**config.mk**
```make
export PLATFORM = asap7
export DESIGN_NAME = seq_top
export DESIGN_NICKNAME = d
export VERILOG_FILES = /design/src/rtl/seq_top_pkg.sv /design/src/rtl/seq_hold_timer.sv /design/src/rtl/seq_top.sv
export SDC_FILE = /design/constraint.sdc
export NUM_CORES = 1
export LEC_CHECK = 0
export BUFFER_PORTS_ARGS = -buffer_cell BUFx2_ASAP7_75t_R
export CAP_MARGIN = 5
export CELL_PAD_IN_SITES_DETAIL_PLACEMENT = 1
export CELL_PAD_IN_SITES_GLOBAL_PLACEMENT = 1
export CORE_ASPECT_RATIO = 0.7
export CORE_MARGIN = 1
export CORE_UTILIZATION = 45
export CORNER = BC
export CTS_CLUSTER_SIZE = 10
export DETAILED_ROUTE_END_ITERATION = 16
export GPL_ROUTABILITY_DRIVEN = 0
export HOLD_SLACK_MARGIN = 15.0
export PLACE_DENSITY = 0.92
export SLEW_MARGIN = 20
export SYNTH_ARGS = -nofsm -noshare
export SYNTH_HDL_FRONTEND = slang
export SYNTH_SLANG_ARGS = --single-unit
```
**constraint.sdc**
```tcl
# times in ps, capacitances in fF
create_clock -name clk -period 250 [get_ports clk]
set_input_delay 0 -clock clk [delete_from_list [all_inputs] [get_ports clk]]
set_output_delay 0 -clock clk [all_outputs]
set_load 0.5 [all_outputs]
```
**src/rtl/seq_top_pkg.sv**
```systemverilog
// rtl/seq_top_pkg.sv - shared state encoding and default constants for the sequencer
package seq_top_pkg;

  typedef enum logic [2:0] {
    S_INIT  = 3'd0,
    S_UP    = 3'd1,
    S_HOLD  = 3'd2,
    S_ADJ   = 3'd3,
    S_PULSE = 3'd4,
    S_HALT  = 3'd5
  } seq_state_t;

  localparam int DEF_WIDTH       = 8;
  localparam int DEF_TARGET      = 5;
  localparam int DEF_HOLD_CYCLES = 3;
  localparam int DEF_C_STEP      = 3;

endpackage

```
**src/rtl/seq_hold_timer.sv**
```systemverilog
// rtl/seq_hold_timer.sv - hold-phase cycle counter with clear/enable and terminal count
module seq_hold_timer
  import seq_top_pkg::*;
#(
  parameter int HOLD_CYCLES = DEF_HOLD_CYCLES
) (
  input  logic clk,
  input  logic rst,
  input  logic clr,
  input  logic en,
  output logic tc
);

  localparam int CW = (HOLD_CYCLES > 1) ? $clog2(HOLD_CYCLES) : 1;
  localparam logic [CW-1:0] TC_VAL = CW'(HOLD_CYCLES - 1);

  logic [CW-1:0] hold_cnt;

  always_ff @(posedge clk or negedge rst) begin
    if (!rst) begin
      hold_cnt <= '0;
    end else if (clr) begin
      hold_cnt <= '0;
    end else if (en) begin
      hold_cnt <= hold_cnt + 1'b1;
    end
  end

  assign tc = (hold_cnt == TC_VAL);

endmodule

```
**src/rtl/seq_top.sv**
```systemverilog
// rtl/seq_top.sv - self-running sequencer: init, count up, hold, adjust, pulse done, halt
module seq_top
  import seq_top_pkg::*;
#(
  parameter int WIDTH       = DEF_WIDTH,
  parameter int TARGET      = DEF_TARGET,
  parameter int HOLD_CYCLES = DEF_HOLD_CYCLES,
  parameter int C_STEP      = DEF_C_STEP
) (
  input  logic             clk,
  input  logic             rst,
  output logic [WIDTH-1:0] a,
  output logic [WIDTH-1:0] b,
  output logic [WIDTH-1:0] c,
  output logic             d
);

  localparam logic [WIDTH-1:0] UP_LAST = WIDTH'(TARGET - 1);
  localparam logic [WIDTH-1:0] STEP    = WIDTH'(C_STEP);
  localparam logic [WIDTH-1:0] ONE     = WIDTH'(1);

  seq_state_t state;
  logic       hold_tc;
  logic       hold_clr;
  logic       hold_en;

  // Timer is held cleared outside HOLD so every HOLD entry starts from zero.
  assign hold_clr = (state != S_HOLD);
  assign hold_en  = (state == S_HOLD);

  seq_hold_timer #(
    .HOLD_CYCLES(HOLD_CYCLES)
  ) u_hold_timer (
    .clk(clk),
    .rst(rst),
    .clr(hold_clr),
    .en (hold_en),
    .tc (hold_tc)
  );

  always_ff @(posedge clk or negedge rst) begin
    if (!rst) begin
      state <= S_INIT;
      a     <= '0;
      b     <= '0;
      c     <= '0;
      d     <= 1'b0;
    end else begin
      case (state)
        S_INIT: begin
          a     <= ONE;
          b     <= ONE;
          c     <= ONE;
          d     <= 1'b0;
          state <= S_UP;
        end
        S_UP: begin
          a <= a + ONE;
          c <= c + ONE;
          if (a == UP_LAST) state <= S_HOLD;
        end
        S_HOLD: begin
          if (hold_tc) state <= S_ADJ;
        end
        S_ADJ: begin
          a     <= a - ONE;
          b     <= '0;
          c     <= c + STEP;
          state <= S_PULSE;
        end
        S_PULSE: begin
          d     <= 1'b1;
          state <= S_HALT;
        end
        S_HALT: begin
          d <= 1'b0;
        end
        default: begin
          d     <= 1'b0;
          state <= S_HALT;
        end
      endcase
    end
  end

endmodule

```
==> results of run 1 <==
==> state kept, by name, summed over array words and instances (netlist names) <==
| name | cells |
|---|---|
| d | 1 |
| a | 8 |
| b | 1 |
| c | 8 |
| u_hold_timer.hold_cnt | 2 |
| state | 3 |
==> power by group <==
group | leakage, nW | internal (mW) | total (mW) | switching, mW
logic | 11.8 | 0.00133 | 0.00823 | 0.00689
registers | 2.41 | 0.0814 | 0.0814 | 0
clock network | 0.174 | 0.0215 | 0.0646 | 0.0431
==> cell usage in the layout, fill, tap and decap left out, types with 6 or more instances in the layout <==
master,synthesis,layout
DFFASRHQNx1,23,23
OAI21x1,6,6
AND2x2,10,10
INVx1,23,23
OR3x1,7,7
AO21x1,16,16
OR4x1,6,6
OA21x2,9,9
TIELOx1,1,7
TIEHIx1,1,23
BUFx2,13,27
AND3x1,9,9
BUFx3,2,8
==> path summary, 6_finish.rpt <==
path                       slack, ps  cells after the start      from       end
setup reg to reg                  22                      9  state[0]      c[7]
hold reg to reg                   42                      1      a[7]      a[7]
max in group asynchronous        215                      5       rst  state[1]
hold / removal                    16                      5       rst      c[0]
setup / recovery                  22                      9  state[0]      c[7]
min in group clk                  42                      1      a[7]      a[7]
==> timing repair <==
item                                    4_1_cts  5_1_grt
endpoints found under the hold margin        23        0
endpoints found under the setup margin        0        0
hold buffers                                  4        0
==> cell type report <==
type / count / area, um2 / share of cell area [%]
multi-input cells: 101 / 10.6 / 41.1
flip-flops and latches: 23 / 8.72 / 33.8
repair buffers: 31 / 2.38 / 9.21
tie cells: 30 / 1.31 / 5.09
inverters: 26 / 1.27 / 4.92
well taps: 42 / 1.22 / 4.75
clock buffers: 4 / 0.292 / 1.13
==> worst max-delay path, stage by stage (launching register included) <==
cell and delay [ps]:
DFFASRHQNx1 57, INVx5 9, AND3x4 24, INVx5 9, FAx1 21, INVx1 15, OR5x1 39, OR2x2 22
NOR2x1 7, AO21x1 14
==> logic make-up after synthesis <==
| logic type | synth area share, % |
|---|---|
| fa+ha+maj | 1.86 |
| simple gates | 22.3 |
| xor+xnor | 2.92 |
| compound gates | 21.3 |
| other cells | 0.399 |
| buf+inv | 11.6 |
| flops | 39.7 |
==> layer usage <==
metal	routed length (um)	vias to the layer above	share of wire (%)
M6	0	0	0
M4	34	18	7.3
M7	0	-	0
M3	210	86	45
M5	14	0	3.0
M1	-	623	-
M2	205	947	44
==> summary.md, run 1 <==
| Metric | Value |
|---|---|
| Io pins | `27` |
| Final period util | `91.1%` |
| CTS Sinks | `23` |
| Worst VDD drop | `2090 uV` |
| Residual DRC | `0` |
| # setup viols final | `0` |
| Share of layout cells above drive strength 1 | `32.1%` |
| Total GRT Usage | `7.16%` |
| Cell Area, Synth | `21.9 um2` |
| Clock root buffer | `BUFx2` |
| CTS clk-pin slew, worst paths | `30 ps` |
| Core area | `47.2 um2` |
| DP HPWL | `344 um` |
| Yosys top cell by area | `DFFASRHQNx1` |
| Nets | `220` |
| Critical path class | `flop to flop` |
| Synth top cells by count | `23 x DFFASRHQNx1, 23 x INVx1, 16 x AO21x1` |
| Total CTS buffers | `3` |
| Post-DP Area | `25.2 um2` |
| Top_reg_cell synth | `DFFASRHQNx1` |
| Vias per inst | `6.51` |
| Layout fillers | `374` |
| Minimum clock period | `228 ps` |
| Final Instance Count excl. Fillers | `257` |
| # Post-CTS Setup Buffers | `0` |
| M4 Use GR | `2.21%` |
| PortBufs | `19` |
| Yosys reg bits | `23` |
| Pre-antenna DRT Iters | `3` |
| YS warnings | `1` |
| Total Power | `0.154 mW` |
| Die Footprint | `81.1 um2` |
| Worst rel slew slack | `76.0%` |
| Power density cells | `5980 nW/um2` |
| Outcome | `finished, final reports clean` |
| Die height | `7.84 um` |
| Worst-Skew Late Latency | `37 ps` |
| Largest net degree at the start of global routing | `24` |
| Leakage | `14.4 nW` |
| Sequential area share after synthesis | `39.7%` |
| Post-synth top area share | `39.7%` |
| Final setup margin | `22.3 ps` |
| Final Skew | `4.20 ps` |
| DR vias | `1,674` |
| First-pass GRT wire length | `747 um` |
| 1st-iter DRT viols | `52` |
| DP Cell Count | `249` |
| Avg Cell Area, Syn | `0.131 um2` |
| FFs w/ async S/R, synth | `100%` |
| Antenna Cells | `0` |
| TritonCTS clock tree | `built` |
| CP required | `276 ps` |
| Average wire per standard cell | `1.81 um` |
| Total of max-cap violations | `0` |
| Row count | `21` |
| Grt M2 use | `18.1%` |
| CP Max Fanout | `7` |
| Max clock buf depth | `2` |
| Post-route ant nets | `0` |
| Design Area, Final | `25.8 um2` |
| Vias in the first global route | `1,537` |
| Pre-CTS setup slack | `24.9 ps` |
| Grt ovf | `0` |
| Synth Instances | `168` |
| Count of final hold-check violations | `0` |
| Hold slack | `16.4 ps` |
| GRT busiest layer | `M2` |
| Slew Limit Fails | `0` |
| Area contributors post-synth | `DFFASRHQNx1 40%, AO21x1 6.4%, INVx1 4.6%, BUFx2 4.3%, OA21x2 4.2%` |
| Worst min-delay path category | `primary input to asynchronous set/reset pin` |
| Horizontal die dimension | `10.3 um` |
| M3 usage | `13.1%` |
| Area grow syn2layout | `17.5%` |
| Initial Util | `46.5%` |
| RSZ-0062 raised after global routing | `no` |
| H-tree depth | `1` |
| Final core utilization | `54.7%` |
| CP Launch Type | `flop` |
| Fmax | `4.39 GHz` |
| CP arrival | `254 ps` |
| Drt total wl | `465 um` |
| Measured slew at the worst slew-check pin | `76.7 ps` |
| Endpoint type of the worst setup path | `flop` |
| Distinct cells, synth | `33` |
| Setup TNS | `0 ps` |
| Post-CTS sizing | `0` |
Note: power is estimated with default switching activity, not from simulation.
==> run 2, diff against run 1 <==
--- a/config.mk
+++ b/config.mk
@@ -5,7 +5,7 @@
 export SDC_FILE = /design/constraint.sdc
 export NUM_CORES = 1
 export LEC_CHECK = 0
-export BUFFER_PORTS_ARGS = -buffer_cell BUFx2_ASAP7_75t_R
+export BUFFER_PORTS_ARGS = -buffer_cell BUFx4_ASAP7_75t_R
 export CAP_MARGIN = 5
 export CELL_PAD_IN_SITES_DETAIL_PLACEMENT = 1
 export CELL_PAD_IN_SITES_GLOBAL_PLACEMENT = 1
==> summary.md, run 2 (synthesized netlist as in run 1, its figures left out) <==
| Metric | Value |
|---|---|
| Largest registers | `a (8), c (8), state (3)` |
| Horizontal die dimension | `10.3 um (unchanged)` |
| Delay of the slowest critical-path stage | `57 ps (about the same)` |
| Critical path class | `flop to flop` |
| Share of layout cells above drive strength 1 | `32.1% (unchanged)` |
| DP HPWL | `351 um (+2.0%)` |
| Drt total wl | `468 um (+0.65%)` |
| Average wire per standard cell | `1.82 um (+0.65%)` |
| Design Area, Final | `26.5 um2 (+2.8%)` |
| Total GRT Usage | `7.53% (+0.37 points)` |
| Total CTS buffers | `3 (unchanged)` |
| Reg-to-reg setup timing slack | `19 ps (-3 ps)` |
| Outcome | `finished, final reports clean` |
| Post-DP Area | `25.8 um2 (+2.2%)` |
| CP Depth | `9 (unchanged)` |
| Antenna Cells | `0 (unchanged)` |
| Clock root buffer | `BUFx2` |
| Reg-to-Reg End | `a[6]` |
| Crit-path slowest cell | `DFFASRHQNx1` |
| CTS clk-pin slew, worst paths | `32 ps (+2 ps)` |
| RSZ-0062 raised after global routing | `no` |
| Die height | `7.84 um (unchanged)` |
| Minimum clock period | `231 ps (+3.04 ps)` |
| Layout fillers | `355 (-5.1%)` |
| Delay-heaviest family, CP | `simple AND/OR/NAND/NOR gates` |
| Post-CTS sizing | `0 (unchanged)` |
| Slew Limit Fails | `0 (unchanged)` |
| Register area | `8.72 um2 (unchanged)` |
| NetSw | `0.0529 mW (+5.8%)` |
| Int Power | `0.127 mW (+21%)` |
| FF-to-FF path depth | `9 (unchanged)` |
| Count of final hold-check violations | `0 (unchanged)` |
| Vias per inst | `6.32 (-2.9%)` |
| Power density cells | `6770 nW/um2 (+13%)` |
| Sequential power share | `45.4% (-7.4 points)` |
| TritonCTS clock tree | `built` |
| Io pins | `27 (unchanged)` |
| Final Skew | `3.64 ps (-0.563 ps)` |
| Vias in the first global route | `1,594 (+3.7%)` |
| DR vias | `1,625 (-2.9%)` |
| Setup crit start | `state[0]` |
| Routed wl M3 | `215 um (+2.4%)` |
| Final core utilization | `56.2% (+1.5 points)` |
| Die Footprint | `81.1 um2 (unchanged)` |
| Top layer in use | `M5` |
| Measured slew at the worst slew-check pin | `75.3 ps (-1.48 ps)` |
| Pre-antenna DRT Iters | `3 (unchanged)` |
| 1st-iter DRT viols | `53 (+1.9%)` |
| CP arrival | `257 ps (+3 ps)` |
| CP Launch Type | `flop` |
| Initial Util | `46.5% (unchanged)` |
| PortBufs | `19 (unchanged)` |
| Total of max-cap violations | `0 (unchanged)` |
| Post-route ant nets | `0 (unchanged)` |
| Gate power share | `4.7% (-0.6 points)` |
| CTS Sinks | `23 (unchanged)` |
| Hold-fix buffers at CTS | `4 (unchanged)` |
| Bufs and invs on worst path | `3 (unchanged)` |
| Worst-Skew Late Latency | `38 ps (about the same)` |
| RR Startpoint | `state[0]` |
| Area grow syn2layout | `20.8%` |
| Leakage | `15.4 nW (+7.1%)` |
| CP Cell Sequence | `INVx5 > AND3x4 > INVx5 > FAx1 > INVx1 > OR4x1 > OR3x1 > NAND2x1 > AO22x2` |
| # setup viols final | `0 (unchanged)` |
| CP required | `276 ps (about the same)` |
| H-tree depth | `1 (unchanged)` |
| First-pass GRT wire length | `769 um (+2.9%)` |
| Worst setup path end | `a[6]` |
| Max clock buf depth | `2 (unchanged)` |
| Largest net degree at the start of global routing | `24 (unchanged)` |
| Sw Share | `29.5% (-2.9 points)` |
| Worst VDD drop | `3590 uV (+72%)` |
| M2 WL | `201 um (-2.0%)` |
| Worst rel slew slack | `76.5% (+0.46 points)` |
| Residual DRC | `0 (unchanged)` |
| Endpoint type of the worst setup path | `flop` |
| Wire length on M4 | `34 um (unchanged)` |
| CP Max Fanout | `7 (unchanged)` |
| Core area | `47.2 um2 (unchanged)` |
| Multi-input logic area | `10.6 um2 (unchanged)` |
| Hold slack | `19.2 ps (+2.82 ps)` |
| Row count | `21 (unchanged)` |
| Grt ovf | `0 (unchanged)` |
| # Post-CTS Setup Buffers | `0 (unchanged)` |
| Nets | `220 (unchanged)` |
| Worst min-delay path category | `primary input to asynchronous set/reset pin` |
| Final period util | `92.3% (+1.2 points)` |
| Fmax | `4.33 GHz (-1.3%)` |
| Most frequent cells in the layout | `23 x INVx1, 23 x DFFASRHQNx1, 23 x TIEHIx1, 19 x BUFx4, 16 x AO21x1` |
| Setup TNS | `0 ps (unchanged)` |
| Clock power share | `49.9% (+8.0 points)` |
| Most used cell along the critical path | `INVx5` |
run 2: changes by cell type in the layout (fill, tap and decap cells not counted):
cell / delta
BUFx12: +1
BUFx2: -20
BUFx4: +19
run 2: final cells by class:
class | count | area share (%)
tie | 30 | 4.95
timing repair buffer | 31 | 11.1
sequential | 23 | 32.9
inverter | 26 | 4.79
clock buffer | 4 | 1.71
multi-input combinational | 101 | 40.0
tap | 42 | 4.62
run 2: worst min-delay path by stage:
stage	endpoint	slack, ps	cells after the start
after CTS	c[6]	18	5
after global placement	c[6]	9	1
after detailed placement	c[6]	9	1
after floorplan	a[0]	-17	0
final	c[6]	19	5
after global routing	c[6]	20	5
run 2: tightest hold or removal path, stage by stage:
cell and delay (ps):
BUFx2 10, BUFx2 12, BUFx2 12, BUFx4 16
BUFx2 37
run 2: stage by stage:
stage / worst slack [ps] / cells / total power [mW]
5_1_grt: 13.1 / 257 / 0.183
4_1_cts: 19.7 / 257 / 0.180
6_report: 19.2 / 257 / 0.179
3_5_place_dp: 24.7 / 249 / 0.0910
2_1_floorplan: 15.0 / 196 / 0.0901
3_3_place_gp: 28.3 / 249 / 0.0910
run 2: routing by layer:
metal | global-route usage (%) | vias up
M7 | 0 | -
M3 | 14.5 | 82
M4 | 2.30 | 18
M6 | 0 | 0
M2 | 17.8 | 902
M5 | 2.35 | 0
M1 | - | 623
run 2: power groups by stage:
stage	Combinational (mW)	Clock [mW]	Sequential (mW)
after floorplan	0.00593	0	0.0842
after global placement	0.00682	0	0.0842
after detailed placement	0.00681	0	0.0842
after CTS	0.00814	0.0902	0.0814
after global routing	0.00929	0.0927	0.0814
final	0.00849	0.0895	0.0814
==> run 3, diff against run 2 <==
--- a/config.mk
+++ b/config.mk
@@ -21,4 +21,6 @@
 export SLEW_MARGIN = 20
 export SYNTH_ARGS = -nofsm -noshare
 export SYNTH_HDL_FRONTEND = slang
+export SYNTH_HIERARCHICAL = 1
+export SYNTH_MINIMUM_KEEP_SIZE = 0
 export SYNTH_SLANG_ARGS = --single-unit
==> summary.md, run 3 <==
| Metric | Value |
|---|---|
| CP Max Fanout | `5 (-2)` |
| # setup viols final | `0 (unchanged)` |
| Final period util | `95.2% (+2.9 points)` |
| Post-synth top area share | `36.9% (-2.8 points)` |
| Vias in the first global route | `1,667 (+4.6%)` |
| Cell Area, Synth | `23.6 um2 (+7.6%)` |
| Io pins | `27 (unchanged)` |
| Final Skew | `3.23 ps (-0.407 ps)` |
| Slew Limit Fails | `0 (unchanged)` |
| Distinct cells, synth | `35 (+6.1%)` |
| Power density cells | `5440 nW/um2 (-20%)` |
| Antenna Cells | `0 (unchanged)` |
| Drt total wl | `512 um (+9.4%)` |
| RSZ-0062 raised after global routing | `no` |
| Synth Instances | `183 (+8.9%)` |
| Worst rel slew slack | `72.5% (-4.0 points)` |
| Largest registers | `a (8), c (8), state (3)` |
| DP HPWL | `391 um (+11%)` |
| Sw Share | `32.1% (+2.6 points)` |
| Worst VDD drop | `3000 uV (-16%)` |
| Worst-Skew Late Latency | `36 ps (-2 ps)` |
| Endpoint type of the worst setup path | `flop` |
| FFs w/ async S/R, synth | `100% (unchanged)` |
| Residual DRC | `0 (unchanged)` |
| Row count | `22 (+4.8%)` |
| Die Footprint | `85.9 um2 (+5.8%)` |
| Area grow syn2layout | `19.8%` |
| First-pass GRT wire length | `828 um (+7.7%)` |
| Int Power | `0.104 mW (-17%)` |
| Die height | `8.06 um (+2.8%)` |
| Synth top cells by count | `25 x INVx1, 23 x DFFASRHQNx1, 14 x BUFx2` |
| Grt ovf | `0 (unchanged)` |
| Top_reg_cell synth | `DFFASRHQNx1` |
| Total CTS buffers | `3 (unchanged)` |
| Max clock buf depth | `2 (unchanged)` |
| # Post-CTS Setup Buffers | `0 (unchanged)` |
| CTS clk-pin slew, worst paths | `29 ps (-3 ps)` |
| Setup TNS | `0 ps (unchanged)` |
| NetSw | `0.0493 mW (-6.8%)` |
| Average wire per standard cell | `1.87 um (+2.6%)` |
| Total of max-cap violations | `0 (unchanged)` |
| Sequential area share after synthesis | `36.9% (-2.8 points)` |
| M2 WL | `203 um (+1.0%)` |
| Most frequent cells in the layout | `25 x INVx1, 23 x DFFASRHQNx1, 23 x TIEHIx1, 19 x BUFx4, 13 x AO21x1` |
| Fmax | `4.20 GHz (-3.1%)` |
| PortBufs | `19 (unchanged)` |
| CTS Sinks | `23 (unchanged)` |
| Total GRT Usage | `7.50% (-0.035 points)` |
| DP Cell Count | `266 (+6.8%)` |
| Commonest non-fill, non-tap cell in the layout | `INVx1` |
| CP required | `273 ps (-3 ps)` |
| YS warnings | `33 (+32)` |
| Clock root buffer | `BUFx2` |
| Share of layout cells above drive strength 1 | `33.5% (+1.4 points)` |
| Most frequent cell after synthesis | `INVx1` |
| Initial Util | `46.3% (-0.25 points)` |
| Minimum clock period | `238 ps (+7.31 ps)` |
| Critical path class | `flop to flop` |
| 1st-iter DRT viols | `36 (-32%)` |
| Pre-antenna DRT Iters | `3 (unchanged)` |
| Outcome | `finished, final reports clean` |
| CP arrival | `261 ps (+4 ps)` |
| Measured slew at the worst slew-check pin | `87.9 ps (+12.7 ps)` |
| Final Instance Count excl. Fillers | `274 (+6.6%)` |
| Count of final hold-check violations | `0 (unchanged)` |
| Post-route ant nets | `0 (unchanged)` |
| Gate power share | `5.6% (+0.9 points)` |
| CP Launch Type | `flop` |
| Yosys reg bits | `23 (unchanged)` |
| Sequential power share | `52.9% (+7.5 points)` |
| Area contributors post-synth | `DFFASRHQNx1 37%, AO21x1 4.8%, INVx1 4.6%, OAI21x1 4.4%, BUFx2 4.3%` |
| Wire length on M4 | `46 um (+35%)` |
| Nets | `235 (+6.8%)` |
| TritonCTS clock tree | `built` |
| Post-CTS sizing | `0 (unchanged)` |
| Vias per inst | `6.77 (+7.1%)` |
| Routed wl M3 | `247 um (+15%)` |
| Largest net degree at the start of global routing | `24 (unchanged)` |
| Leakage | `16.3 nW (+5.5%)` |
| Core area | `51.0 um2 (+8.2%)` |
| Yosys top cell by area | `DFFASRHQNx1` |
| H-tree depth | `1 (unchanged)` |
| DR vias | `1,855 (+14%)` |
| Worst min-delay path category | `primary input to asynchronous set/reset pin` |
| Avg Cell Area, Syn | `0.129 um2 (-1.2%)` |
| Clock power share | `41.5% (-8.4 points)` |
| Horizontal die dimension | `10.7 um (+3.0%)` |
[run 3: cell count changes in the layout (fill, tap and decap cells not counted), sizes merged, moves of 3 or more]
cell / change
AOI21: +3
OAI21: +3
AND2: -4
AO21: -3
INV: +3
NAND2: +3
OR2: +4
[run 3: critical path, stage by stage (launching register included)]
cell and delay, ps:
DFFASRHQNx1 48, INVx1 14, AND3x4 24, INVx3 10, FAx1 28, INVx1 14
OA33x2 31, AND3x1 16, XNOR2x2 21, AO221x1 17
[run 3: per-stage QoR]
step | util, % | setup slack, ps | area (um2) | hold slack, ps | power (mW)
2_1_floorplan | - | 0.150 | 25.0 | -16.9 | 0.0901
3_3_place_gp | 54.3 | 24.0 | 27.7 | 8.07 | 0.0910
3_5_place_dp | 54.3 | 18.4 | 27.7 | 8.40 | 0.0911
4_1_cts | 55.5 | 13.1 | 28.3 | 20.9 | 0.154
5_1_grt | 55.5 | 4.46 | 28.3 | 23.7 | 0.159
6_report | 55.5 | 11.9 | 28.3 | 22.6 | 0.154
[run 3: repair_timing]
action,4_1_cts,5_1_grt
hold buffers,4,0
setup endpoints to repair,0,0
endpoints found under the hold margin,23,0
[run 3: power groups by stage]
stage	sequential, mW	clock [mW]	combinational [mW]
finish	0.0814	0.0638	0.00855
global route	0.0814	0.0678	0.00930
detailed placement	0.0842	0	0.00689
global placement	0.0842	0	0.00683
CTS	0.0814	0.0648	0.00820
floorplan	0.0842	0	0.00593
[run 3: path summary, 6_finish.rpt]
| check | cells past startpoint | end | slack [ps] | startpoint |
|---|---|---|---|---|
| setup / recovery | 9 | a[4] | 12 | state[1] |
| hold / removal | 5 | c[6] | 23 | rst |
| setup reg to reg | 9 | a[4] | 12 | state[1] |
| hold reg to reg | 1 | c[7] | 40 | c[7] |
| max in group asynchronous | 5 | a[3] | 209 | rst |
| min in group clk | 1 | c[7] | 40 | c[7] |
[run 3: cells by family after synthesis]
group / count (synthesis) / synth area share (%)
other: 3 / 0.556
and+or+nand+nor: 53 / 20.5
xor gates and xnor gates: 3 / 2.04
AOI/OAI and AO/OA: 53 / 26.9
buffers and inverters: 46 / 11.3
DFF: 23 / 36.9
adders and majority gates: 2 / 1.73
[run 3: layer usage]
metal	track usage, %	share of wire [%]
M2	18.2	40
M3	14.8	48
M4	2.06	9.0
M5	1.47	2.5
M6	0	0
M7	0	0
[run 3: area by class of cell]
class	instances	area, um2
Fill cell	394	22.7
Multi-Input combinational cell	111	12.2
Sequential cell	23	8.72
Timing Repair Buffer	33	3.11
Inverter	29	1.37
Tie cell	30	1.31
Tap cell	44	1.28
Clock buffer	4	0.292
